This run uses the IHP SG13G2 PDK with a modified .lib file. The gates' delay, capacitance and power values were changed, so the results differ from those of the original IHP SG13G2. The other PDK files (.lef, .gds, wire RC) are unchanged.

==> config.mk <==
export PLATFORM = ihp-sg13g2
export DESIGN_NAME = sync_fifo_fwft_flat
export DESIGN_NICKNAME = d
export VERILOG_FILES = /design/src/rtl/sync_fifo_fwft_pkg.sv /design/src/rtl/sync_fifo_fwft_if.sv /design/src/rtl/sync_fifo_fwft_mem.sv /design/src/rtl/sync_fifo_fwft.sv /design/src/flat_wrapper.sv
export SDC_FILE = /design/constraint.sdc
export NUM_CORES = 1
export LEC_CHECK = 0
export CORE_UTILIZATION = 35
export CTS_CLUSTER_SIZE = 4
export DETAILED_ROUTE_END_ITERATION = 7
export DONT_BUFFER_PORTS = 1
export LIB_FILES = /design/modified/sg13g2_stdcell_typ_1p20V_25C.lib
export PLACE_DENSITY = 0.57
export SLEW_MARGIN = 20
export SYNTH_ARGS = -nofsm -noshare
export SYNTH_HDL_FRONTEND = slang
export SYNTH_SLANG_ARGS = --single-unit
==> constraint.sdc <==
create_clock -name clk -period 3.6 [get_ports clk]
set_clock_uncertainty 0.05 [all_clocks]
set_input_delay 0.18 -clock clk [delete_from_list [all_inputs] [get_ports clk]]
set_output_delay 0.18 -clock clk [all_outputs]
set_load 0.01 [all_outputs]
==> src/rtl/sync_fifo_fwft_pkg.sv <==
// Sizing helpers for the FIFO family: depth and pointer width derived from the
// address width, plus a constant clog2 used by the parameter checks.
package sync_fifo_fwft_pkg;

  function automatic int clog2_f(input int value);
    int v;
    int result;
    result = 32'sd0;
    v      = value - 32'sd1;
    while (v > 32'sd0) begin
      v      = v >>> 1;
      result = result + 32'sd1;
    end
    return result;
  endfunction

  function automatic int depth_f(input int addr_width);
    return 32'sd1 <<< addr_width;
  endfunction

  // One extra pointer bit distinguishes full from empty when indices match.
  function automatic int ptr_width_f(input int addr_width);
    return addr_width + 32'sd1;
  endfunction

  function automatic bit in_range_f(input int value, input int lo, input int hi);
    return (value >= lo) && (value <= hi);
  endfunction

endpackage

==> src/rtl/sync_fifo_fwft_if.sv <==
// Producer/consumer handshake and status bundle of the single-clock FIFO.
interface sync_fifo_fwft_if #(
  parameter int DATA_WIDTH = 8,
  parameter int ADDR_WIDTH = 6
);
  logic                  wr_en;
  logic [DATA_WIDTH-1:0] buf_in;
  logic                  rd_en;
  logic                  clr_err;
  logic [DATA_WIDTH-1:0] buf_out;
  logic                  buf_empty;
  logic                  buf_full;
  logic                  almost_empty;
  logic                  almost_full;
  logic [ADDR_WIDTH:0]   fill_count;
  logic                  overflow;
  logic                  underflow;

  modport master (
    output wr_en, buf_in, rd_en, clr_err,
    input  buf_out, buf_empty, buf_full, almost_empty, almost_full,
           fill_count, overflow, underflow
  );

  modport slave (
    input  wr_en, buf_in, rd_en, clr_err,
    output buf_out, buf_empty, buf_full, almost_empty, almost_full,
           fill_count, overflow, underflow
  );
endinterface

==> src/rtl/sync_fifo_fwft_mem.sv <==
// Simple dual-port RAM, one write port and one read port that is either
// registered (enable-gated, reset to zero) or asynchronous.
module sync_fifo_fwft_mem
  import sync_fifo_fwft_pkg::*;
#(
  parameter int DATA_WIDTH = 8,
  parameter int ADDR_WIDTH = 6,
  parameter bit REG_OUT    = 1'b1
) (
  input  logic                  clk,
  input  logic                  rst,
  input  logic                  we,
  input  logic [ADDR_WIDTH-1:0] waddr,
  input  logic [DATA_WIDTH-1:0] wdata,
  input  logic                  re,
  input  logic [ADDR_WIDTH-1:0] raddr,
  output logic [DATA_WIDTH-1:0] rdata
);
  localparam int DEPTH = depth_f(ADDR_WIDTH);

  logic [DATA_WIDTH-1:0] mem_r [DEPTH];
  logic [DATA_WIDTH-1:0] rd_data_r;

  // Storage array; contents are intentionally not reset.
  always_ff @(posedge clk) begin
    if (we) begin
      mem_r[waddr] <= wdata;
    end
  end

  // Registered read port, only advances when a read is accepted.
  always_ff @(posedge clk or posedge rst) begin
    if (rst) begin
      rd_data_r <= '0;
    end else if (re) begin
      rd_data_r <= mem_r[raddr];
    end
  end

  assign rdata = REG_OUT ? rd_data_r : mem_r[raddr];

endmodule

==> src/rtl/sync_fifo_fwft.sv <==
// Single-clock FIFO with programmable almost flags, occupancy count, sticky
// error flags and selectable standard / first-word-fall-through read.
module sync_fifo_fwft
  import sync_fifo_fwft_pkg::*;
#(
  parameter int DATA_WIDTH = 8,
  parameter int ADDR_WIDTH = 6,
  parameter int FWFT       = 0,
  parameter int AF_THRESH  = 56,
  parameter int AE_THRESH  = 8
) (
  input logic             clk,
  input logic             rst,
  sync_fifo_fwft_if.slave fifo
);
  localparam int DEPTH = depth_f(ADDR_WIDTH);
  localparam int PW    = ptr_width_f(ADDR_WIDTH);

  if (ADDR_WIDTH < 2) begin : g_chk_aw
    $error("sync_fifo_fwft: ADDR_WIDTH must be at least 2");
  end
  if (!in_range_f(AF_THRESH, 1, DEPTH)) begin : g_chk_af
    $error("sync_fifo_fwft: AF_THRESH must lie in 1..DEPTH");
  end
  if (!in_range_f(AE_THRESH, 0, DEPTH - 1)) begin : g_chk_ae
    $error("sync_fifo_fwft: AE_THRESH must lie in 0..DEPTH-1");
  end
  if (clog2_f(DEPTH + 1) != PW) begin : g_chk_pw
    $error("sync_fifo_fwft: pointer width cannot hold a count of DEPTH");
  end

  localparam logic [PW-1:0] AF_LVL  = PW'(AF_THRESH);
  localparam logic [PW-1:0] AE_LVL  = PW'(AE_THRESH);
  localparam logic [PW-1:0] PTR_ONE = {{(PW-1){1'b0}}, 1'b1};

  logic [PW-1:0]         wr_ptr_r;
  logic [PW-1:0]         rd_ptr_r;
  logic [PW-1:0]         count_r;
  logic                  empty_r;
  logic                  full_r;
  logic                  ae_r;
  logic                  af_r;
  logic                  ovf_r;
  logic                  unf_r;

  logic                  wr_acc_s;
  logic                  rd_acc_s;
  logic [PW-1:0]         wr_ptr_nxt_s;
  logic [PW-1:0]         rd_ptr_nxt_s;
  logic [PW-1:0]         count_nxt_s;
  logic                  empty_nxt_s;
  logic                  full_nxt_s;
  logic                  ovf_nxt_s;
  logic                  unf_nxt_s;
  logic [DATA_WIDTH-1:0] rdata_s;

  // Accept/gating and next-state for pointers, status flags and error flags.
  // Flags are registered from the next pointers, so they equal functions of
  // the registered pointers one cycle later.
  always_comb begin
    wr_acc_s     = fifo.wr_en & ~full_r;
    rd_acc_s     = fifo.rd_en & ~empty_r;
    wr_ptr_nxt_s = wr_ptr_r;
    rd_ptr_nxt_s = rd_ptr_r;
    ovf_nxt_s    = ovf_r;
    unf_nxt_s    = unf_r;

    if (wr_acc_s) begin
      wr_ptr_nxt_s = wr_ptr_r + PTR_ONE;
    end else begin
      wr_ptr_nxt_s = wr_ptr_r;
    end

    if (rd_acc_s) begin
      rd_ptr_nxt_s = rd_ptr_r + PTR_ONE;
    end else begin
      rd_ptr_nxt_s = rd_ptr_r;
    end

    count_nxt_s = wr_ptr_nxt_s - rd_ptr_nxt_s;
    empty_nxt_s = (wr_ptr_nxt_s == rd_ptr_nxt_s);
    full_nxt_s  = (wr_ptr_nxt_s[PW-1] != rd_ptr_nxt_s[PW-1]) &&
                  (wr_ptr_nxt_s[PW-2:0] == rd_ptr_nxt_s[PW-2:0]);

    // A new violation outranks a simultaneous clear.
    if (fifo.wr_en & full_r) begin
      ovf_nxt_s = 1'b1;
    end else if (fifo.clr_err) begin
      ovf_nxt_s = 1'b0;
    end else begin
      ovf_nxt_s = ovf_r;
    end

    if (fifo.rd_en & empty_r) begin
      unf_nxt_s = 1'b1;
    end else if (fifo.clr_err) begin
      unf_nxt_s = 1'b0;
    end else begin
      unf_nxt_s = unf_r;
    end
  end

  // Pointer, occupancy and flag registers.
  always_ff @(posedge clk or posedge rst) begin
    if (rst) begin
      wr_ptr_r <= '0;
      rd_ptr_r <= '0;
      count_r  <= '0;
      empty_r  <= 1'b1;
      full_r   <= 1'b0;
      ae_r     <= 1'b1;
      af_r     <= 1'b0;
      ovf_r    <= 1'b0;
      unf_r    <= 1'b0;
    end else begin
      wr_ptr_r <= wr_ptr_nxt_s;
      rd_ptr_r <= rd_ptr_nxt_s;
      count_r  <= count_nxt_s;
      empty_r  <= empty_nxt_s;
      full_r   <= full_nxt_s;
      ae_r     <= (count_nxt_s <= AE_LVL);
      af_r     <= (count_nxt_s >= AF_LVL);
      ovf_r    <= ovf_nxt_s;
      unf_r    <= unf_nxt_s;
    end
  end

  sync_fifo_fwft_mem #(
    .DATA_WIDTH (DATA_WIDTH),
    .ADDR_WIDTH (ADDR_WIDTH),
    .REG_OUT    (FWFT == 0)
  ) u_mem (
    .clk   (clk),
    .rst   (rst),
    .we    (wr_acc_s),
    .waddr (wr_ptr_r[ADDR_WIDTH-1:0]),
    .wdata (fifo.buf_in),
    .re    (rd_acc_s),
    .raddr (rd_ptr_r[ADDR_WIDTH-1:0]),
    .rdata (rdata_s)
  );

  assign fifo.buf_out      = rdata_s;
  assign fifo.buf_empty    = empty_r;
  assign fifo.buf_full     = full_r;
  assign fifo.almost_empty = ae_r;
  assign fifo.almost_full  = af_r;
  assign fifo.fill_count   = count_r;
  assign fifo.overflow     = ovf_r;
  assign fifo.underflow    = unf_r;

endmodule

==> src/flat_wrapper.sv <==
// flat-port wrapper written by rule: the top's interface ports become plain ports
module sync_fifo_fwft_flat import sync_fifo_fwft_pkg::*;
#(
  parameter int DATA_WIDTH = 8,
  parameter int ADDR_WIDTH = 6,
  parameter int FWFT       = 0,
  parameter int AF_THRESH  = 56,
  parameter int AE_THRESH  = 8
)
  (clk, rst, fifo_wr_en, fifo_buf_in, fifo_rd_en, fifo_clr_err, fifo_buf_out, fifo_buf_empty, fifo_buf_full, fifo_almost_empty, fifo_almost_full, fifo_fill_count, fifo_overflow, fifo_underflow);
  sync_fifo_fwft_if #(.DATA_WIDTH(DATA_WIDTH), .ADDR_WIDTH(ADDR_WIDTH)) fifo_i ();
  input logic clk;
  input logic rst;
  input wire logic [$bits(fifo_i.wr_en)-1:0] fifo_wr_en;
  input wire logic [$bits(fifo_i.buf_in)-1:0] fifo_buf_in;
  input wire logic [$bits(fifo_i.rd_en)-1:0] fifo_rd_en;
  input wire logic [$bits(fifo_i.clr_err)-1:0] fifo_clr_err;
  output wire logic [$bits(fifo_i.buf_out)-1:0] fifo_buf_out;
  output wire logic [$bits(fifo_i.buf_empty)-1:0] fifo_buf_empty;
  output wire logic [$bits(fifo_i.buf_full)-1:0] fifo_buf_full;
  output wire logic [$bits(fifo_i.almost_empty)-1:0] fifo_almost_empty;
  output wire logic [$bits(fifo_i.almost_full)-1:0] fifo_almost_full;
  output wire logic [$bits(fifo_i.fill_count)-1:0] fifo_fill_count;
  output wire logic [$bits(fifo_i.overflow)-1:0] fifo_overflow;
  output wire logic [$bits(fifo_i.underflow)-1:0] fifo_underflow;
  assign fifo_i.wr_en = fifo_wr_en;
  assign fifo_i.buf_in = fifo_buf_in;
  assign fifo_i.rd_en = fifo_rd_en;
  assign fifo_i.clr_err = fifo_clr_err;
  assign fifo_buf_out = fifo_i.buf_out;
  assign fifo_buf_empty = fifo_i.buf_empty;
  assign fifo_buf_full = fifo_i.buf_full;
  assign fifo_almost_empty = fifo_i.almost_empty;
  assign fifo_almost_full = fifo_i.almost_full;
  assign fifo_fill_count = fifo_i.fill_count;
  assign fifo_overflow = fifo_i.overflow;
  assign fifo_underflow = fifo_i.underflow;
  sync_fifo_fwft #(.DATA_WIDTH(DATA_WIDTH), .ADDR_WIDTH(ADDR_WIDTH), .FWFT(FWFT), .AF_THRESH(AF_THRESH), .AE_THRESH(AE_THRESH)) u_core (.clk(clk), .rst(rst), .fifo(fifo_i));
endmodule
==> ihp-sg13g2_excerpts/config.mk <==
# From ihp-sg13g2/config.mk (excerpt)
# A value set with ?= is a default, which the design's own settings replace.
export DONT_USE_CELLS += \
sg13g2_lgcp_1 \
sg13g2_sighold \
sg13g2_slgcp_1 \
sg13g2_dfrbp_2
export IO_PLACER_V ?= Metal2
export IO_PLACER_H ?= Metal3
export MIN_ROUTING_LAYER    ?= Metal2
export MAX_ROUTING_LAYER    ?= Metal5
==> ihp-sg13g2_excerpts/tech.lef <==
# From ihp-sg13g2/lef/sg13g2_tech.lef (excerpt)
LAYER Metal1
  TYPE ROUTING ;
  DIRECTION HORIZONTAL ;
  PITCH 0.42 ;
  WIDTH 0.16 ;
END Metal1
LAYER Metal2
  TYPE ROUTING ;
  DIRECTION VERTICAL ;
  PITCH 0.48 ;
  WIDTH 0.20 ;
END Metal2
LAYER Metal3
  TYPE ROUTING ;
  DIRECTION HORIZONTAL ;
  PITCH 0.42 ;
  WIDTH 0.20 ;
END Metal3
LAYER Metal4
  TYPE ROUTING ;
  DIRECTION VERTICAL ;
  PITCH 0.48 ;
  WIDTH 0.20 ;
END Metal4
LAYER Metal5
  TYPE ROUTING ;
  DIRECTION HORIZONTAL ;
  PITCH 0.42 ;
  WIDTH 0.20 ;
END Metal5
# From ihp-sg13g2/lef/sg13g2_stdcell.lef (excerpt)
SITE CoreSite
  CLASS CORE ;
  SIZE 0.48 BY 3.78 ;
END CoreSite
==> ihp-sg13g2_excerpts/setRC.tcl <==
# From ihp-sg13g2/setRC.tcl (excerpt)
# Resistance in kohm and capacitance in pF, per um of wire. Final timing uses extracted values instead.
set_layer_rc -layer Metal2 -resistance 2.53519E-03 -capacitance 1.69121E-04
set_layer_rc -layer Metal3 -resistance 1.54329E-03 -capacitance 1.82832E-04
set_layer_rc -layer Metal4 -resistance 6.31424E-04 -capacitance 1.66454E-04
set_layer_rc -layer Metal5 -resistance 6.84051E-04 -capacitance 8.57431E-05
set_wire_rc -signal -resistance 2.07259E-03 -capacitance 1.73072E-04
set_wire_rc -clock -resistance 2.48603E-03 -capacitance 1.44812E-04
==> ihp-sg13g2_excerpts/modified/cells.lib <==
/* Modified .lib (not the original IHP SG13G2 values) */
/* Excerpt of the modified library that the flow read. It holds, for a selection of cell families,
   the type with the most total area after synthesis (run 1). Some cells of the worst setup path
   after layout (run 1) are included. Delay tables are given for some arcs of that path, cut to the
   rows and columns near its slews and loads. Where several tables fit an arc's edges, the slowest
   sets its delay; tables that set no delay on this path are left out. The other tables are samples,
   cut to their first index points. Everything else is left out. */
/* /design/modified/sg13g2_stdcell_typ_1p20V_25C.lib (modified) */
library (sg13g2_stdcell_typ_1p20V_25C) {
  delay_model : table_lookup;
  capacitive_load_unit (1,pf);
  leakage_power_unit : "1pW";
  time_unit : "1ns";
  voltage_unit : "1V";
  nom_voltage : 1.2;
  power_lut_template (POWER_7x7ds1) {
    variable_1 : input_transition_time;
    variable_2 : total_output_net_capacitance;
  }
  lu_table_template (TIMING_DELAY_7x7ds1) {
    variable_1 : input_net_transition;
    variable_2 : total_output_net_capacitance;
  }
  power_lut_template (passive_POWER_7x1ds1) {
    variable_1 : input_transition_time;
  }
  cell (sg13g2_a21oi_1) {
    area : 9.072;
    cell_leakage_power : 72.1205;
    pin (Y) {
      direction : "output";
      function : "!((A1*A2)+B1)";
    }
    pin (A1) {
      direction : "input";
      capacitance : 0.00280295;
    }
    pin (A2) {
      direction : "input";
      capacitance : 0.00283603;
    }
    pin (B1) {
      direction : "input";
      capacitance : 0.00267681;
    }
  }
  cell (sg13g2_a22oi_1) {
    area : 10.8486;
    pin (Y) {
      direction : "output";
      function : "!((A1*A2)+(B1*B2))";
      timing () {
        related_pin : "B2";
        timing_sense : negative_unate;
        timing_type : combinational;
        when : "(A1 * !A2)";
        cell_rise (TIMING_DELAY_7x7ds1) {
          index_1 ("0.0966, 0.174");
          index_2 ("0.0234, 0.039");
          values ( \
            "0.383476, 0.543475", \
            "0.443153, 0.604758" \
          );
        }
      }
    }
    pin (A1) {
      direction : "input";
      capacitance : 0.00288636;
    }
    pin (A2) {
      direction : "input";
      capacitance : 0.00287899;
    }
    pin (B1) {
      direction : "input";
      capacitance : 0.00282522;
    }
    pin (B2) {
      direction : "input";
      capacitance : 0.00280431;
    }
  }
  cell (sg13g2_and3_1) {
    area : 12.7008;
    cell_leakage_power : 93.8637;
    pin (X) {
      direction : "output";
      function : "(A*B*C)";
      timing () {
        related_pin : "C";
        timing_sense : positive_unate;
        timing_type : combinational;
        cell_rise (TIMING_DELAY_7x7ds1) {
          index_1 ("0.174, 0.3294");
          index_2 ("0.0234, 0.039, 0.0648");
          values ( \
            "0.322347, 0.384311, 0.484884", \
            "0.370912, 0.432876, 0.5336" \
          );
        }
      }
    }
    pin (A) {
      direction : "input";
      capacitance : 0.00263715;
    }
    pin (B) {
      direction : "input";
      capacitance : 0.00261499;
    }
    pin (C) {
      direction : "input";
      capacitance : 0.00262338;
    }
  }
  cell (sg13g2_buf_1) {
    area : 7.2576;
    cell_leakage_power : 101.492;
    pin (X) {
      direction : "output";
      function : "A";
      timing () {
        related_pin : "A";
        timing_sense : positive_unate;
        timing_type : combinational;
        cell_rise (TIMING_DELAY_7x7ds1) {
          index_1 ("0.0966, 0.174");
          index_2 ("0.0234, 0.039");
          values ( \
            "0.152213, 0.196733", \
            "0.174195, 0.21863" \
          );
        }
      }
      internal_power () {
        related_pin : "A";
        rise_power (POWER_7x7ds1) {
          index_1 ("0.0186, 0.0966");
          index_2 ("0.001, 0.0234");
          values ( \
            "0.00680016, 0.00728806", \
            "0.00647723, 0.00687714" \
          );
        }
      }
    }
    pin (A) {
      direction : "input";
      capacitance : 0.00169754;
    }
  }
  cell (sg13g2_dfrbpq_1) {
    area : 48.9888;
    cell_leakage_power : 382.887;
    pin (Q) {
      direction : "output";
      function : "IQ";
      timing () {
        related_pin : "CLK";
        timing_sense : non_unate;
        timing_type : rising_edge;
        cell_rise (TIMING_DELAY_7x7ds1) {
          index_1 ("0.0186, 0.0966, 0.174");
          index_2 ("0.0234, 0.039");
          values ( \
            "0.341196, 0.407903", \
            "0.399941, 0.466826", \
            "0.439285, 0.506153" \
          );
        }
      }
    }
    pin (CLK) {
      direction : "input";
      capacitance : 0.00216035;
      internal_power () {
        rise_power (passive_POWER_7x1ds1) {
          index_1 ("0.0186, 0.0966");
          values ( \
            "0.0146922, 0.0141785" \
          );
        }
      }
    }
    pin (D) {
      direction : "input";
      capacitance : 0.0011073;
    }
    pin (RESET_B) {
      direction : "input";
      capacitance : 0.00396759;
    }
    ff (IQ,IQN) {
      clear : "RESET_B'";
      clocked_on : "CLK";
      next_state : "D";
    }
  }
  cell (sg13g2_inv_1) {
    area : 5.4432;
    cell_leakage_power : 46.6224;
    pin (Y) {
      direction : "output";
      function : "!(A)";
      timing () {
        related_pin : "A";
        timing_sense : negative_unate;
        timing_type : combinational;
        cell_rise (TIMING_DELAY_7x7ds1) {
          index_1 ("0.0186, 0.0966");
          index_2 ("0.001, 0.0234");
          values ( \
            "0.0248833, 0.102725", \
            "0.0481984, 0.154129" \
          );
        }
      }
    }
    pin (A) {
      direction : "input";
      capacitance : 0.0031542;
    }
  }
  cell (sg13g2_mux2_1) {
    area : 18.144;
    cell_leakage_power : 187.218;
    pin (X) {
      direction : "output";
      function : "(!S*A0)+(S*A1)";
      timing () {
        related_pin : "A0";
        timing_sense : positive_unate;
        timing_type : combinational;
        cell_rise (TIMING_DELAY_7x7ds1) {
          index_1 ("0.0186, 0.0966");
          index_2 ("0.001, 0.0234");
          values ( \
            "0.102647, 0.1944", \
            "0.148788, 0.240974" \
          );
        }
      }
      internal_power () {
        related_pin : "S";
        rise_power (POWER_7x7ds1) {
          index_1 ("0.0186, 0.0966, 0.174");
          index_2 ("0.001, 0.0234, 0.039");
          values ( \
            "0.0123444, 0.012862, 0.0128994", \
            "0.0122202, 0.0127116, 0.012791", \
            "0.0121778, 0.0125728, 0.0126566" \
          );
        }
      }
    }
    pin (A0) {
      direction : "input";
      capacitance : 0.00280836;
    }
    pin (A1) {
      direction : "input";
      capacitance : 0.00291346;
    }
    pin (S) {
      direction : "input";
      capacitance : 0.00510081;
    }
  }
  cell (sg13g2_nand2_1) {
    area : 7.2576;
    cell_leakage_power : 112.119;
    pin (Y) {
      direction : "output";
      function : "!(A*B)";
    }
    pin (A) {
      direction : "input";
      capacitance : 0.00268391;
    }
    pin (B) {
      direction : "input";
      capacitance : 0.00276965;
    }
  }
  cell (sg13g2_nand3_1) {
    area : 9.072;
    pin (Y) {
      direction : "output";
      function : "!(A*B*C)";
      timing () {
        related_pin : "B";
        timing_sense : negative_unate;
        timing_type : combinational;
        cell_rise (TIMING_DELAY_7x7ds1) {
          index_1 ("0.0186, 0.0966, 0.174");
          index_2 ("0.001, 0.0234");
          values ( \
            "0.0487364, 0.153607", \
            "0.0941275, 0.225098", \
            "0.119015, 0.282818" \
          );
        }
      }
    }
    pin (A) {
      direction : "input";
      capacitance : 0.00267819;
    }
    pin (B) {
      direction : "input";
      capacitance : 0.00279883;
    }
    pin (C) {
      direction : "input";
      capacitance : 0.00277063;
    }
  }
  cell (sg13g2_nand4_1) {
    area : 10.8864;
    pin (Y) {
      direction : "output";
      function : "!(A*B*C*D)";
      timing () {
        related_pin : "B";
        timing_sense : negative_unate;
        timing_type : combinational;
        cell_fall (TIMING_DELAY_7x7ds1) {
          index_1 ("0.0966, 0.174");
          index_2 ("0.001, 0.0234");
          values ( \
            "0.160222, 0.464021", \
            "0.190634, 0.514132" \
          );
        }
      }
    }
    pin (A) {
      direction : "input";
      capacitance : 0.00267006;
    }
    pin (B) {
      direction : "input";
      capacitance : 0.00279962;
    }
    pin (C) {
      direction : "input";
      capacitance : 0.00281704;
    }
    pin (D) {
      direction : "input";
      capacitance : 0.00278939;
    }
  }
  cell (sg13g2_nor2_1) {
    area : 7.2576;
    cell_leakage_power : 60.5342;
    pin (Y) {
      direction : "output";
      function : "!(A+B)";
      timing () {
        related_pin : "A";
        timing_sense : negative_unate;
        timing_type : combinational;
        cell_rise (TIMING_DELAY_7x7ds1) {
          index_1 ("0.0186, 0.0966");
          index_2 ("0.001, 0.0234");
          values ( \
            "0.0536933, 0.221334", \
            "0.0839816, 0.261171" \
          );
        }
      }
    }
    pin (A) {
      direction : "input";
      capacitance : 0.00276702;
    }
    pin (B) {
      direction : "input";
      capacitance : 0.00265634;
    }
  }
  cell (sg13g2_o21ai_1) {
    area : 9.072;
    cell_leakage_power : 139.304;
    pin (Y) {
      direction : "output";
      function : "!((A1+A2)*B1)";
      timing () {
        related_pin : "A1";
        timing_sense : negative_unate;
        timing_type : combinational;
        cell_rise (TIMING_DELAY_7x7ds1) {
          index_1 ("0.0186, 0.0966");
          index_2 ("0.001, 0.0234");
          values ( \
            "0.0661731, 0.221391", \
            "0.0943948, 0.253472" \
          );
        }
      }
    }
    pin (A1) {
      direction : "input";
      capacitance : 0.00259609;
    }
    pin (A2) {
      direction : "input";
      capacitance : 0.00257226;
    }
    pin (B1) {
      direction : "input";
      capacitance : 0.00247142;
    }
  }
  cell (sg13g2_or2_1) {
    area : 9.072;
    cell_leakage_power : 93.0649;
    pin (X) {
      direction : "output";
      function : "(A+B)";
      timing () {
        related_pin : "A";
        timing_sense : positive_unate;
        timing_type : combinational;
        cell_rise (TIMING_DELAY_7x7ds1) {
          index_1 ("0.0186, 0.0966, 0.174");
          index_2 ("0.001, 0.0234, 0.039");
          values ( \
            "0.0569304, 0.123564, 0.167432", \
            "0.0944657, 0.161628, 0.205549", \
            "0.118672, 0.186713, 0.230592" \
          );
        }
      }
    }
    pin (A) {
      direction : "input";
      capacitance : 0.00229594;
    }
    pin (B) {
      direction : "input";
      capacitance : 0.00213632;
    }
  }
  cell (sg13g2_tiehi) {
    area : 7.2576;
    cell_leakage_power : 68.518;
    pin (L_HI) {
      direction : "output";
      function : "1";
    }
  }
  cell (sg13g2_xnor2_1) {
    area : 14.5152;
    cell_leakage_power : 159.709;
    pin (Y) {
      direction : "output";
      function : "!(A^B)";
      timing () {
        related_pin : "B";
        timing_sense : positive_unate;
        timing_type : combinational;
        when : "A";
        cell_rise (TIMING_DELAY_7x7ds1) {
          index_1 ("0.0966, 0.174");
          index_2 ("0.001, 0.0234");
          values ( \
            "0.179592, 0.301905", \
            "0.217805, 0.341718" \
          );
        }
      }
    }
    pin (A) {
      direction : "input";
      capacitance : 0.00449743;
    }
    pin (B) {
      direction : "input";
      capacitance : 0.00407065;
    }
  }
}
The following results are with the modified .lib, not the original.
# Word-level counts from Yosys, hierarchy flattened
# Memory sizes are Yosys's and may differ from the RTL's. A register that Yosys moved wholly into a read port is not among the register bits.
# Index checks and enable logic that the tools add are counted.
word_totals:
  regBits: 27
  ram_bits: 512
  inputBits: 13
  out_inout_bits: 21
  wordCells: 34
  n_memories: 1
classes:
  n_addsub: 3
  n_lt_le_gt_ge: 2
  eq_ne: 3
  n_mux: 7
  bitwise_logic: 6
  reduce_logical: 3
memory_table:
  columns: ["memory", "words", "word_bits", "read_ports", "rd_ports_with_merged_regs", "wr", "line", "source"]
  rows:
  - ["u_core.u_mem.mem_r", 64, 8, 1, 1, 1, "sync_fifo_fwft_mem.sv:21", "logic [DATA_WIDTH-1:0] mem_r [DEPTH];"]
op_table:
  columns: ["operator", "n"]
  rows:
  - ["adder 7 x 1 -> 7 bit (second input constant)", 2]
  - ["2-to-1 mux 7 bit", 2]
  - ["equality test 7 bit", 1]
  - ["greater-or-equal comparator 7 x 6 -> 1 bit (second input constant)", 1]
  - ["<= comparator 7 x 4 -> 1 bit (second input constant)", 1]
  - ["subtractor 7 bit", 1]
  - ["equality test 6 bit", 1]
  - ["2-to-1 mux 1 bit", 5]
  - ["AND 1 bit", 4]
  - ["nonzero test 2 bit", 2]
  - ["inverter 1 bit", 2]
  - ["logical AND 1 bit", 1]
  - ["inequality test 1 bit", 1]

# Depth between registers and ports, before layout
# Gate-level depths: netlist (run 1).
logic_depth:
  depth_word: 5
  mapped_depth: 15
  depth_no_buf: 10

# Hierarchy
# From an unflattened synthesis (run 1), not the netlist that was laid out.
unflattened:
  hier_cells: 1794
  area_unflattened_um2: 47226.5
by_module_without_submodules:
  columns: ["module", "n_inst", "cells_each", "area_each_um2", "seq_area_each_um2"]
  rows:
  - ["sync_fifo_fwft_mem", 1, 1626, 44468.7, 25474.2]
  - ["sync_fifo_fwft", 1, 168, 2757.7, 1322.7]

# Worst setup path after synthesis (run 1)
# OpenSTA, ideal clock, no wires.
synth_path:
  path_kind: "flip-flop to flip-flop"
  from: "reg u_core.rd_ptr_r[2]"
  to: "reg u_core.u_mem.rd_data_r[2], in the netlist u_core.u_mem.rdata[2], read port of u_core.u_mem.mem_r"
  setup_time_ns: 0.193
  arrival_time_ns: 2.405
  required_ns: 3.357
  slack_ns: 0.952
  stages_incl_launch_ff: 9
  n_path_buf: 4
  synth_period_minus_slack_ns: 2.648
  cell_sequence: "dfrbpq_1 -> buf_8 -> buf_1 -> buf_1 -> buf_1 -> mux4_1 -> mux4_1 -> mux4_1 -> mux2_1"
synth_rtl:
  columns: ["item", "line", "source"]
  rows:
  - ["start: declaration", "sync_fifo_fwft.sv:37", "logic [PW-1:0] rd_ptr_r;"]
  - ["start signal: assignment", "sync_fifo_fwft.sv:117", "rd_ptr_r <= rd_ptr_nxt_s;"]
  - ["end: declaration", "sync_fifo_fwft_mem.sv:22", "logic [DATA_WIDTH-1:0] rd_data_r;"]

# Worst setup path after layout (run 1)
layout_path:
  from: "reg u_core.empty_r, in the netlist u_core.fifo.buf_empty"
  to: "reg u_core.ae_r, in the netlist u_core.fifo.almost_empty"
layout_between:
  elab_chain_len: 5
layout_rtl:
  columns: ["item", "line", "source"]
  rows:
  - ["start: declaration", "sync_fifo_fwft.sv:39", "logic empty_r;"]
  - ["start signal: assignment", "sync_fifo_fwft.sv:119", "empty_r <= empty_nxt_s;"]
  - ["inverter 1 bit", "sync_fifo_fwft.sv:62", "rd_acc_s = fifo.rd_en & ~empty_r;"]
  - ["AND 1 bit", "sync_fifo_fwft.sv:62", null]
  - ["2-to-1 mux 7 bit", "sync_fifo_fwft.sv:74", "if (rd_acc_s) begin"]
  - ["subtractor 7 bit", "sync_fifo_fwft.sv:80", "count_nxt_s = wr_ptr_nxt_s - rd_ptr_nxt_s;"]
  - ["<= comparator 7 x 4 -> 1 bit", "sync_fifo_fwft.sv:121", "ae_r <= (count_nxt_s <= AE_LVL);"]
  - ["end signal: assignment", "sync_fifo_fwft.sv:121", null]
  - ["end: declaration", "sync_fifo_fwft.sv:41", "logic ae_r;"]
# No other way between the ends.
# A chain may end at the register's enable or synchronous reset.

# Cells and area after synthesis (run 1), for the excerpt's cell types
synth_cell_usage:
  columns: ["cell_type", "n", "area_um2"]
  rows:
  - ["dfrbpq_1", 547, 26796.9]
  - ["mux2_1", 525, 9525.6]
  - ["buf_1", 192, 1393.5]
  - ["nor2_1", 79, 573.4]
  - ["xnor2_1", 20, 290.3]
  - ["nand2_1", 23, 166.9]
  - ["o21ai_1", 16, 145.2]
  - ["inv_1", 24, 130.6]
  - ["a21oi_1", 12, 108.9]
  - ["nand3_1", 12, 108.9]
  - ["nand4_1", 10, 108.9]
  - ["or2_1", 7, 63.5]
  - ["and3_1", 4, 50.8]
  - ["a22oi_1", 4, 43.4]
  - ["tiehi", 1, 7.3]
  - ["types not in the excerpt (18)", 231, 7174.1]
  - ["total", 1707, 46688.0]

# Worst setup path after layout (run 1), arc by arc
# With extracted wires. A load is pins plus wire; the timer also models wire resistance, so a delay can differ from the table's value at that load.
layout_path_start:
  path_kind: "flip-flop to flip-flop"
  launch_clk_at_ns: 0.3773
layout_path_arcs:
  columns: ["cell_type", "arc", "edge_in_out", "input_wire_delay_ns", "input_transition_ns", "fanout", "load_pF", "arc_delay_ns", "out_arrival_ns"]
  rows:
  - ["dfrbpq_1", "CLK->Q", "rise->rise", 0.0000, 0.0188, 6, 0.0285, 0.3630, 0.7403]
  - ["and3_1", "C->X", "rise->rise", 0.0004, 0.1868, 5, 0.0262, 0.3370, 1.0776]
  - ["xnor2_1", "B->Y", "rise->rise", 0.0003, 0.1658, 1, 0.0024, 0.2216, 1.2995]
  - ["buf_1", "A->X", "rise->rise", 0.0000, 0.1342, 8, 0.0375, 0.2027, 1.5022]
  - ["a21oi_1", "A2->Y", "rise->fall", 0.0005, 0.1618, 1, 0.0038, 0.1817, 1.6844]
  - ["a22oi_1", "B2->Y", "fall->rise", 0.0000, 0.1284, 7, 0.0256, 0.4307, 2.1152]
  - ["nand3_1", "C->Y", "rise->fall", 0.0004, 0.4338, 1, 0.0024, 0.2398, 2.3553]
  - ["buf_1", "A->X", "fall->fall", 0.0000, 0.1677, 4, 0.0162, 0.1458, 2.5012]
  - ["nand3_1", "B->Y", "fall->rise", 0.0002, 0.0625, 1, 0.0052, 0.0967, 2.5980]
  - ["nand4_1", "B->Y", "rise->fall", 0.0000, 0.1496, 3, 0.0087, 0.2905, 2.8886]
  - ["a21oi_1", "B1->Y", "fall->rise", 0.0001, 0.2279, 1, 0.0039, 0.2094, 3.0981]
  - ["nand3_1", "C->Y", "rise->fall", 0.0000, 0.1618, 1, 0.0037, 0.1903, 3.2884]
layout_capture:
  arrival_time_ns: 3.2885
  required_ns: 3.6785
  slack_ns: 0.3900

The following results are with the modified .lib, not the original.
==> results.md, run 1 <==
* Final Max Slew Viols at 0
* Std cell rows at 96
* Reg power frac at 44.9%
* Clock power share at 34.9%
* Slowest cell on the critical path: a22oi_1
* Total GRT Usage at 7.44%
* Crit path max fanout at 8
* RSZ-0062 raised after global routing: false
* Cell with the most instances on the worst path: nand3_1
* Gpl congestion at 0.439
* DR vias at 14,698
* Seq cells post-synth at 547
* Fill cell count at 7,227
* Req. time, crit path at 3.68 ns
* Area share of the largest cell type after synthesis at 57.4%
* TritonCTS clock tree: built
* Tmin final at 3.21 ns
* Relative slew slack at 69.6%
* Max-cap violations at 0
* P&R area growth vs syn at 26.5%
* Gate power share at 20.2%
* Hold slack final at -0.0363 ns
* YS warnings at 1
* DRC errors left at 0
* Worst-skew pair later-pin latency at 0.38 ns
* TNS Setup at 0 ns
* Largest net degree at the start of global routing at 65
* Wire per inst at 38.7 microns
* Port bufs at 0
* Post-cts resize count at 0
* Core area at 132,000 sq um
* Cell Area, Synth at 46,700 sq um
* Final Power at 33.0 mW
* P per Cell Area at 560 nW/um^2
* Tcrit/Tclk final at 89.2%
* Number of global-route vias before repair at 16,328
* Setup violators final at 0
* ANT cells at 0
* Critical Path, Cell by Cell: and3_1 > xnor2_1 > buf_1 > a21oi_1 > a22oi_1 > nand3_1 > buf_1 > nand3_1 > nand4_1 > a21oi_1 > nand3_1
* Critical path endpoint category: flop
* Status: finished with violations
* Multi-input gate area at 17,900 sq um
* Area leader, netlist: dfrbpq_1
* Total gr overflow at 0
* Via-per-instance ratio at 6.14
* Die height at 400 microns
* CP Launch Type: flop
* Final wirelength at 92,700 microns
* Commonest non-fill, non-tap cell in the layout: dfrbpq_1
* Hpwl dp at 60,900 microns
* Antenna-violating nets left at 0
* Most frequent cells in the layout: dfrbpq_1 (547), mux2_1 (525), tiehi (512)
* First-pass GRT wire length at 134,000 microns
* Final Hold Vio Count at 155
* Initial DRT Pass Iterations at 4
* CP Class: reg2reg
* Synthesized area per cell at 27.4 sq um
* Netlist cell types at 33
* Lkg Pwr at 5720 nW
* Detail Route Metal4 WL at 1370 microns
* Internal power at 28.0 mW
* Initial antenna violation count at 1
* Top layer in use: Metal5
* Routed wl Metal3 at 42,600 microns
* Initial DRC count at 637
* Clk root buf: buf_16
* Max Clk Rate at 312 MHz
* Metal2 WL at 48,700 microns
* Initial Utilization at 35.3%
* Max incr delay on CP at 0.43 ns
* Placement-stage worst setup slack at 0.249 ns
* CTS Buf Count at 186
* Tap Count at 0
* Tightest Hold Check Type: in2reg
* Clock Path Buffers at 4
* Top post-synthesis cells by area: dfrbpq_1 (57%), mux2_1 (20%), mux4_1 (13%)
* Die Span X at 400 microns
* Synthesized instance count at 1,707
* Post-synthesis sequential area ratio at 57.4%
* Clk slew on worst S/H paths at 0.02 ns
* PnR worst setup slack at 0.390 ns
* Clk sink count at 547
* Die area at 160,000 sq um
* Sw Ratio at 15.3%
* VDD IR max at 0.00991 V
* Sequential Area at 26,800 sq um
* Sw power at 5.04 mW
* Failing checks: negative hold slack, max-fanout violations
* Share of cells above drive strength 1 at 8.69%
* Worst-margin pin slew at 0.762 ns
* Total Nets Final at 2,398
* # H-tree levels at 5
* Crit path DAT at 3.29 ns
* Ports at 34
* Max-fanout violation count at 3
-- registers in the layout, indices dropped and copies added, names as in the netlist --
name                      flops
u_core.fifo.overflow          1
u_core.fifo.almost_full       1
u_core.u_mem.rdata            8
u_core.wr_ptr_r               7
u_core.fifo.almost_empty      1
u_core.fifo.buf_empty         1
u_core.u_mem.mem_r          512
u_core.fifo.fill_count        7
u_core.rd_ptr_r               7
u_core.fifo.buf_full          1
u_core.fifo.underflow         1
-- synthesized netlist by cell type, drive strengths merged --
master	number
dfrbpq	547
xnor2	20
o21ai	16
nand4	10
a22oi	4
or2	7
nor2	80
nand3	12
and3	5
nand2	24
a221oi	2
nor2b	4
mux4	164
and2	4
nand3b	1
inv	24
a21oi	12
nand2b	13
nor4	2
buf	214
a21o	4
or3	1
tiehi	1
nor3	6
xor2	5
mux2	525
-- worst max-delay path, delay by kind of cell (launching register included) --
kind	cells	cell delay, ns
AND/OR/NAND/NOR	5	1.16
AO/OA/AOI/OAI	3	0.82
flip-flops	1	0.36
buffers and inverters	2	0.35
XOR/XNOR	1	0.22
-- repair_timing --
| item | in CTS | in global routing |
|---|---|---|
| endpoints found under the hold margin | 55 | 25 |
| setup buffers | 0 | 8 |
| hold buffers | 14 | 10 |
| endpoints found under the setup margin | 0 | 3 |
-- layout make-up --
class | count | area share [%]
tie | 512 | 6.29
sequential | 547 | 45.4
inverter | 24 | 0.221
timing repair buffer | 193 | 2.77
clock buffer | 196 | 15.0
multi-input combinational | 921 | 30.3
-- power groups by stage --
stage          clock network, mW  logic (mW)  registers, mW
2_1_floorplan                  0        5.73           14.6
3_3_place_gp                   0        6.60           14.8
3_5_place_dp                   0        6.61           14.9
4_1_cts                     11.6        6.68           14.8
5_1_grt                     11.9        7.10           15.0
6_report                    11.5        6.69           14.8
-- kinds of logic after synthesis --
kind of cell	synth area share, %
other cells	0.0155
mux	33.8
compound gates	0.808
buf+inv	4.22
flops	57.4
simple gates	3.00
xor+xnor	0.777
-- final timing paths --
kind	startpoint	endpoint	slack (ns)	depth (start not counted)
max in group asynchronous	rst	u_core.u_mem.rdata[0]	2.30	5
min in group asynchronous	rst	u_core.fifo.overflow	0.41	2
worst max-delay path	u_core.fifo.buf_empty	u_core.fifo.almost_empty	0.39	11
worst min-delay path	fifo_buf_in[3]	u_core.u_mem.mem_r[36][3]	-0.04	1
worst min register to register	u_core.u_mem.mem_r[47][4]	u_core.u_mem.mem_r[47][4]	0.42	1
worst max register to register	u_core.fifo.buf_empty	u_core.fifo.almost_empty	0.39	11
-- metrics by stage --
stage | area [sq um] | utilization (%) | instances
3_5_place_dp | 49700 | 37.5 | 2156
5_1_grt | 59000 | 44.6 | 2393
3_3_place_gp | 49700 | 37.5 | 2156
4_1_cts | 58800 | 44.4 | 2366
2_1_floorplan | 50400 | - | 2218
6_report | 59000 | 44.6 | 2393
-- routing by layer --
layer,up-vias,global-route usage (%)
Metal5,-,0
Metal4,9,0.146
Metal3,144,12.5
Metal2,6864,17.6
Metal1,7681,-
Note: power is estimated with default switching activity, not from simulation.
==> inputs of run 2 (changes only) <==
--- a/config.mk
+++ b/config.mk
@@ -9,8 +9,10 @@
 export CTS_CLUSTER_SIZE = 4
 export DETAILED_ROUTE_END_ITERATION = 7
 export DONT_BUFFER_PORTS = 1
+export HOLD_SLACK_MARGIN = 0.1
 export LIB_FILES = /design/modified/sg13g2_stdcell_typ_1p20V_25C.lib
 export PLACE_DENSITY = 0.57
+export RECOVER_POWER = 50
 export SLEW_MARGIN = 20
 export SYNTH_ARGS = -nofsm -noshare
 export SYNTH_HDL_FRONTEND = slang
The following results are with the modified .lib, not the original.
==> results.md, run 2 (synthesis results as in run 1) <==
* Status: finished with violations
* Failing checks: max-fanout violations
* Total GRT Usage at 7.84% (+0.40 points)
* Total gr overflow at 0 (unchanged)
* TritonCTS clock tree: built
* Initial Utilization at 35.3% (unchanged)
* Sw power at 5.14 mW (+1.9%)
* Clk sink count at 547 (unchanged)
* Clock Path Buffers at 4 (unchanged)
* Tcrit/Tclk final at 88.3% (-0.90 points)
* Critical path endpoint category: flop
* Final Max Slew Viols at 0 (unchanged)
* Finished Core Util at 45.2% (+0.59 points)
* Clk root buf: buf_16
* First-pass GRT wire length at 139,000 microns (+4.1%)
* Placement-stage worst setup slack at 0.249 ns (unchanged)
* Sw Ratio at 15.5% (+0.24 points)
* # H-tree levels at 5 (unchanged)
* Commonest non-fill, non-tap cell in the layout: dfrbpq_1
* Final wirelength at 101,000 microns (+9.1%)
* Core area at 132,000 sq um (unchanged)
* Gate power share at 20.5% (+0.3 points)
* Max-cap violations at 0 (unchanged)
* CP Class: reg2reg
* CP Launch Type: flop
* Setup violators final at 0 (unchanged)
* Tap Count at 0 (unchanged)
* Tightest Hold Check Type: in2reg
* Worst-skew pair later-pin latency at 0.38 ns (about the same)
* RSZ-0062 raised after global routing: false
* TNS Setup at 0 ns (unchanged)
* Hpwl dp at 60,900 microns (unchanged)
* WHS Endpoint: u_core.u_mem.rdata[1]
* Reg power frac at 44.7% (-0.2 points)
* Max-fanout violation count at 1 (-2)
* Initial antenna violation count at 5 (+4)
* Largest register by flop count: u_core.u_mem.mem_r
* VDD IR max at 0.00991 V (about the same)
* Worst reg2reg path depth at 10 (-1)
* Initial DRC count at 616 (-3.3%)
* Number of global-route vias before repair at 16,410 (+0.50%)
* Port bufs at 0 (unchanged)
* Crit path DAT at 3.26 ns (-0.03 ns)
* Lkg Pwr at 5660 nW (-1.1%)
* Largest net degree at the start of global routing at 64 (-1.5%)
* Die height at 400 microns (unchanged)
* Max Clk Rate at 315 MHz (+1.0%)
* Antenna-violating nets left at 0 (unchanged)
* R2R setup slack at 0.42 ns (+0.03 ns)
* Post-route design area at 59,800 sq um (+1.3%)
* P per Cell Area at 554 nW/um^2 (-0.95%)
* Die area at 160,000 sq um (unchanged)
* P&R area growth vs syn at 28.1%
* Worst-margin pin slew at 0.759 ns (-0.00262 ns)
* Post-DP Area at 49,700 sq um (unchanged)
* Hold Crit Start: fifo_rd_en
* Tmin final at 3.18 ns (-0.0323 ns)
* Clock power share at 34.8% (about the same)
* Post-cts resize count at 0 (unchanged)
* CTS Buf Count at 186 (unchanged)
* Cells on Worst Hold Path at 3 (+2)
* DR vias at 15,173 (+3.2%)
* Most frequent cells in the layout: dfrbpq_1 (547), mux2_1 (525), tiehi (512)
* PnR worst setup slack at 0.422 ns (+0.0323 ns)
* Gpl congestion at 0.439 (unchanged)
* R2R Path Start: u_core.rd_ptr_r[4]
* Via-per-instance ratio at 6.11 (-0.55%)
* Max FFs per register at 512 (unchanged)
* Die Span X at 400 microns (unchanged)
* Final Hold Vio Count at 0 (-100%)
* Clk slew on worst S/H paths at 0.02 ns (about the same)
* Share of cells above drive strength 1 at 8.25% (-0.44 points)
* Internal power at 28.0 mW (about the same)
* Wire per inst at 40.7 microns (+5.1%)
* Crit path max fanout at 8 (unchanged)
* Total Nets Final at 2,477 (+3.3%)
* R2r endpoint: u_core.fifo.almost_empty
* DRC errors left at 0 (unchanged)
* Final Power at 33.2 mW (+0.35%)
* Multi-input gate area at 17,900 sq um (unchanged)
* Fill cell count at 7,228 (+0.014%)
* Initial DRT Pass Iterations at 4 (unchanged)
* Relative slew slack at 69.7% (+0.10 points)
* Std cell rows at 96 (unchanged)
* Ports at 34 (unchanged)
* Req. time, crit path at 3.68 ns (about the same)
* Sequential Area at 26,800 sq um (unchanged)
## run 2: cell count changes in the layout (fill, tap and decap cells not counted), sizes merged
| cell | before | now |
|---|---|---|
| buf | 365 | 428 |
| dlygate4sd3 | 24 | 40 |
| antennanp | 0 | 12 |
## run 2: worst max-delay path by stage
stage / from / cells past startpoint / slack, ns / end
after global routing: u_core.fifo.buf_empty / 11 / 0.05 / u_core.fifo.almost_empty
final: u_core.rd_ptr_r[4] / 10 / 0.42 / u_core.fifo.almost_empty
after CTS: u_core.fifo.buf_empty / 10 / 0.23 / u_core.fifo.almost_empty
after global placement: u_core.fifo.buf_empty / 10 / 0.28 / u_core.fifo.almost_empty
after floorplan: u_core.rd_ptr_r[2] / 8 / 0.95 / u_core.u_mem.rdata[2]
after detailed placement: u_core.fifo.buf_empty / 10 / 0.25 / u_core.fifo.almost_empty
## run 2: power by group through the flow
stage / Sequential (mW) / Clock [mW] / Combinational, mW
2_1_floorplan: 14.6 / 0 / 5.73
3_3_place_gp: 14.8 / 0 / 6.60
3_5_place_dp: 14.9 / 0 / 6.61
4_1_cts: 14.8 / 11.6 / 6.77
5_1_grt: 15.0 / 11.9 / 7.20
6_report: 14.8 / 11.5 / 6.79
## run 2: final cells by class
class / count / area share, %
tie cells: 512 / 6.21
inverters: 24 / 0.218
repair buffers: 272 / 3.92
multi-input cells: 921 / 29.9
clock buffers: 196 / 14.8
diodes: 12 / 0.109
flip-flops and latches: 547 / 44.8
## run 2: what timing repair did
| item | CTS | global route |
|---|---|---|
| setup endpoints to repair | 0 | 3 |
| setup buffers | 0 | 8 |
| hold buffers | 40 | 0 |
| hold endpoints to repair | 282 | 0 |
## run 2: critical path: stages (launching register included)
cell and delay [ns]:
dfrbpq_1 0.41, inv_1 0.43, a21oi_1 0.20, nor2_1 0.26, xnor2_1 0.33, buf_1 0.22, nand4_1 0.25, nand4_1 0.18
o21ai_1 0.09, xor2_1 0.28, nand3_1 0.23
## run 2: per-layer routing
layer	wire length [microns]	GRT usage, %	vias to the layer above
Metal1	-	-	7873
Metal2	53600	18.8	7101
Metal3	46000	12.9	185
Metal4	1430	0.146	14
Metal5	111	0	-
## run 2: metrics by stage
step                instances  hold WS, ns
floorplan                2218        0.335
global placement         2156        0.348
detailed placement       2156        0.344
CTS                      2392        0.111
global route             2484        0.124
finish                   2484        0.163
==> inputs of run 3 (changes only) <==
--- a/config.mk
+++ b/config.mk
@@ -11,7 +11,7 @@
 export DONT_BUFFER_PORTS = 1
 export HOLD_SLACK_MARGIN = 0.1
 export LIB_FILES = /design/modified/sg13g2_stdcell_typ_1p20V_25C.lib
-export PLACE_DENSITY = 0.57
+export PLACE_DENSITY = 0.59
 export RECOVER_POWER = 50
 export SLEW_MARGIN = 20
 export SYNTH_ARGS = -nofsm -noshare
==> constraint.sdc (replaced) <==
create_clock -name clk -period 2.6 [get_ports clk]
set_clock_uncertainty 0.05 [all_clocks]
set_input_delay 0.13 -clock clk [delete_from_list [all_inputs] [get_ports clk]]
set_output_delay 0.13 -clock clk [all_outputs]
set_load 0.01 [all_outputs]
The following results are with the modified .lib, not the original.
==> results.md, run 3 (synthesis results as in run 1) <==
* CP Class: reg2reg
* Clock Path Buffers at 4 (unchanged)
* Initial DRC count at 772 (+25%)
* TritonCTS clock tree: built
* Initial DRT Pass Iterations at 5 (+1)
* Most frequent cells in the layout: dfrbpq_1 (544), mux2_1 (525), tiehi (512)
* Lkg Pwr at 5660 nW (about the same)
* Gate power share at 21.3% (+0.8 points)
* Relative slew slack at 77.5% (+7.8 points)
* Top layer in use: Metal5
* Clk slew on worst S/H paths at 0.02 ns (about the same)
* Die height at 400 microns (unchanged)
* Std cell rows at 96 (unchanged)
* R2R setup slack at 0.0003 ns (-0.42 ns)
* Clock power share at 34.5% (-0.3 points)
* Routed wl Metal3 at 47,400 microns (+3.1%)
* Die Span X at 400 microns (unchanged)
* Share of cells above drive strength 1 at 11.1% (+2.9 points)
* Internal power at 39.1 mW (+39%)
* Hold slack final at 0.196 ns (+0.0325 ns)
* Sw Ratio at 15.9% (+0.41 points)
* Number of global-route vias before repair at 16,654 (+1.5%)
* Tightest Hold Check Type: in2reg
* Reg power frac at 44.2% (-0.5 points)
* Clk root buf: buf_16
* Metal2 WL at 52,400 microns (-2.2%)
* Gpl congestion at 0.450 (+2.6%)
* TNS Setup at 0 ns (unchanged)
* P&R area growth vs syn at 28.9%
* Final wirelength at 102,000 microns (+0.76%)
* DRC errors left at 0 (unchanged)
* Critical path endpoint category: flop
* VDD IR max at 0.0129 V (+30%)
* Tcrit/Tclk final at 100% (+12 points)
* Worst-margin pin slew at 0.565 ns (-0.194 ns)
* Total GRT Usage at 7.67% (-0.16 points)
* Status: finished with violations
* Post-DP Area at 50,200 sq um (+0.96%)
* Max FFs per register at 512 (unchanged)
* First-pass GRT wire length at 138,000 microns (-1.0%)
* Initial antenna violation count at 3 (-2)
* Detail Route Metal4 WL at 1820 microns (+28%)
* P per Cell Area at 772 nW/um^2 (+39%)
* Clk sink count at 547 (unchanged)
* Wire per inst at 40.2 microns (-1.1%)
* Req. time, crit path at 2.68 ns (-1.00 ns)
* Worst-skew pair later-pin latency at 0.38 ns (about the same)
* Largest net degree at the start of global routing at 65 (+1.6%)
* Commonest non-fill, non-tap cell in the layout: dfrbpq_1
* DR vias at 15,604 (+2.8%)
* Total gr overflow at 0 (unchanged)
* Failing checks: max-fanout violations
* Tap Count at 0 (unchanged)
* Post-route design area at 60,200 sq um (+0.61%)
* Antenna-violating nets left at 0 (unchanged)
* Largest register by flop count: u_core.u_mem.mem_r
* RSZ-0062 raised after global routing: true
* Crit path max fanout at 3 (-5)
* CTS Buf Count at 186 (unchanged)
* Total Nets Final at 2,535 (+2.3%)
* Die area at 160,000 sq um (unchanged)
* Final Max Slew Viols at 0 (unchanged)
* Max-fanout violation count at 1 (unchanged)
* Final Hold Vio Count at 0 (unchanged)
* Tmin final at 2.60 ns (-0.578 ns)
* # H-tree levels at 5 (unchanged)
* Sw power at 7.39 mW (+44%)
* CP Launch Type: flop
* Ports at 34 (unchanged)
* Core area at 132,000 sq um (unchanged)
* Via-per-instance ratio at 6.16 (+0.89%)
* Crit path DAT at 2.68 ns (-0.58 ns)
* Max Clk Rate at 385 MHz (+22%)
* Setup violators final at 0 (unchanged)
* Max-cap violations at 0 (unchanged)
* Port bufs at 0 (unchanged)
* Initial Utilization at 35.3% (unchanged)
* Hpwl dp at 63,500 microns (+4.3%)
[run 3: cell types whose count changed in the layout (fill, tap and decap cells not counted), moves of 3 or more]
cell / previous run / this run
nor2_2: 1 / 5
antennanp: 12 / 2
dlygate4sd3_1: 40 / 16
dfrbpq_1: 547 / 544
buf_4: 0 / 3
buf_2: 6 / 64
dfrbpq_2: 0 / 3
buf_1: 227 / 246
nor2_1: 79 / 75
[run 3: power by group through the flow]
stage | sequential [mW] | combinational (mW) | clock, mW
floorplan | 20.2 | 7.93 | 0
global placement | 20.5 | 9.40 | 0
global route | 20.7 | 10.4 | 16.5
finish | 20.5 | 9.91 | 16.0
CTS | 20.5 | 9.65 | 16.1
detailed placement | 20.6 | 9.44 | 0
[run 3: metal layers]
| layer | up-vias | track usage, % |
|---|---|---|
| Metal1 | 7961 | - |
| Metal2 | 7390 | 18.1 |
| Metal3 | 240 | 13.0 |
| Metal4 | 13 | 0.0444 |
| Metal5 | - | 0 |
[run 3: metrics by stage]
step	utilization (%)	power, mW	setup slack [ns]	std cells
final	45.5	46.5	0.000317	2532
after global routing	45.5	47.6	-0.176	2532
after CTS	44.8	46.2	-0.0128	2429
after detailed placement	37.9	30.1	-0.118	2213
after global placement	37.9	29.9	-0.0263	2213
after floorplan	-	28.2	0.105	2218
[run 3: worst paths after layout]
| check | from | endpoint | cells past startpoint |
|---|---|---|---|
| hold / removal | fifo_wr_en | u_core.wr_ptr_r[2] | 4 |
| setup reg to reg | u_core.rd_ptr_r[1] | u_core.fifo.almost_empty | 9 |
| min in group asynchronous | rst | u_core.fifo.fill_count[1] | 2 |
| hold reg to reg | u_core.u_mem.mem_r[58][4] | u_core.u_mem.mem_r[58][4] | 1 |
| setup / recovery | u_core.rd_ptr_r[1] | u_core.fifo.almost_empty | 9 |
| max in group asynchronous | rst | u_core.u_mem.rdata[0] | 5 |
[run 3: timing repair]
| action | CTS | global route |
|---|---|---|
| endpoints found under the setup margin | 9 | 99 |
| hold endpoints to repair | 487 | 0 |
| resized for setup | 6 | 37 |
| hold buffers | 16 | 0 |
| setup buffers | 4 | 14 |
| pin swaps | 3 | 24 |
[run 3: worst max-delay path, cell delays in order, from the launching register on]
cell and delay [ns]:
dfrbpq_2 0.30, and3_2 0.25, nand3_1 0.21, xnor2_1 0.26, a221oi_1 0.35, a21o_1 0.23, nand4_1 0.21, o21ai_1 0.09
xor2_1 0.24, nand3_1 0.18
[run 3: area by class of cell]
cell class	instances	area, sq um
Clock buffer	196	8850
Tie cell	512	3720
Timing Repair Buffer	330	2710
Multi-Input combinational cell	921	18000
Inverter	24	134
Fill cell	7142	72200
Antenna cell	2	10.9
Sequential cell	547	26800
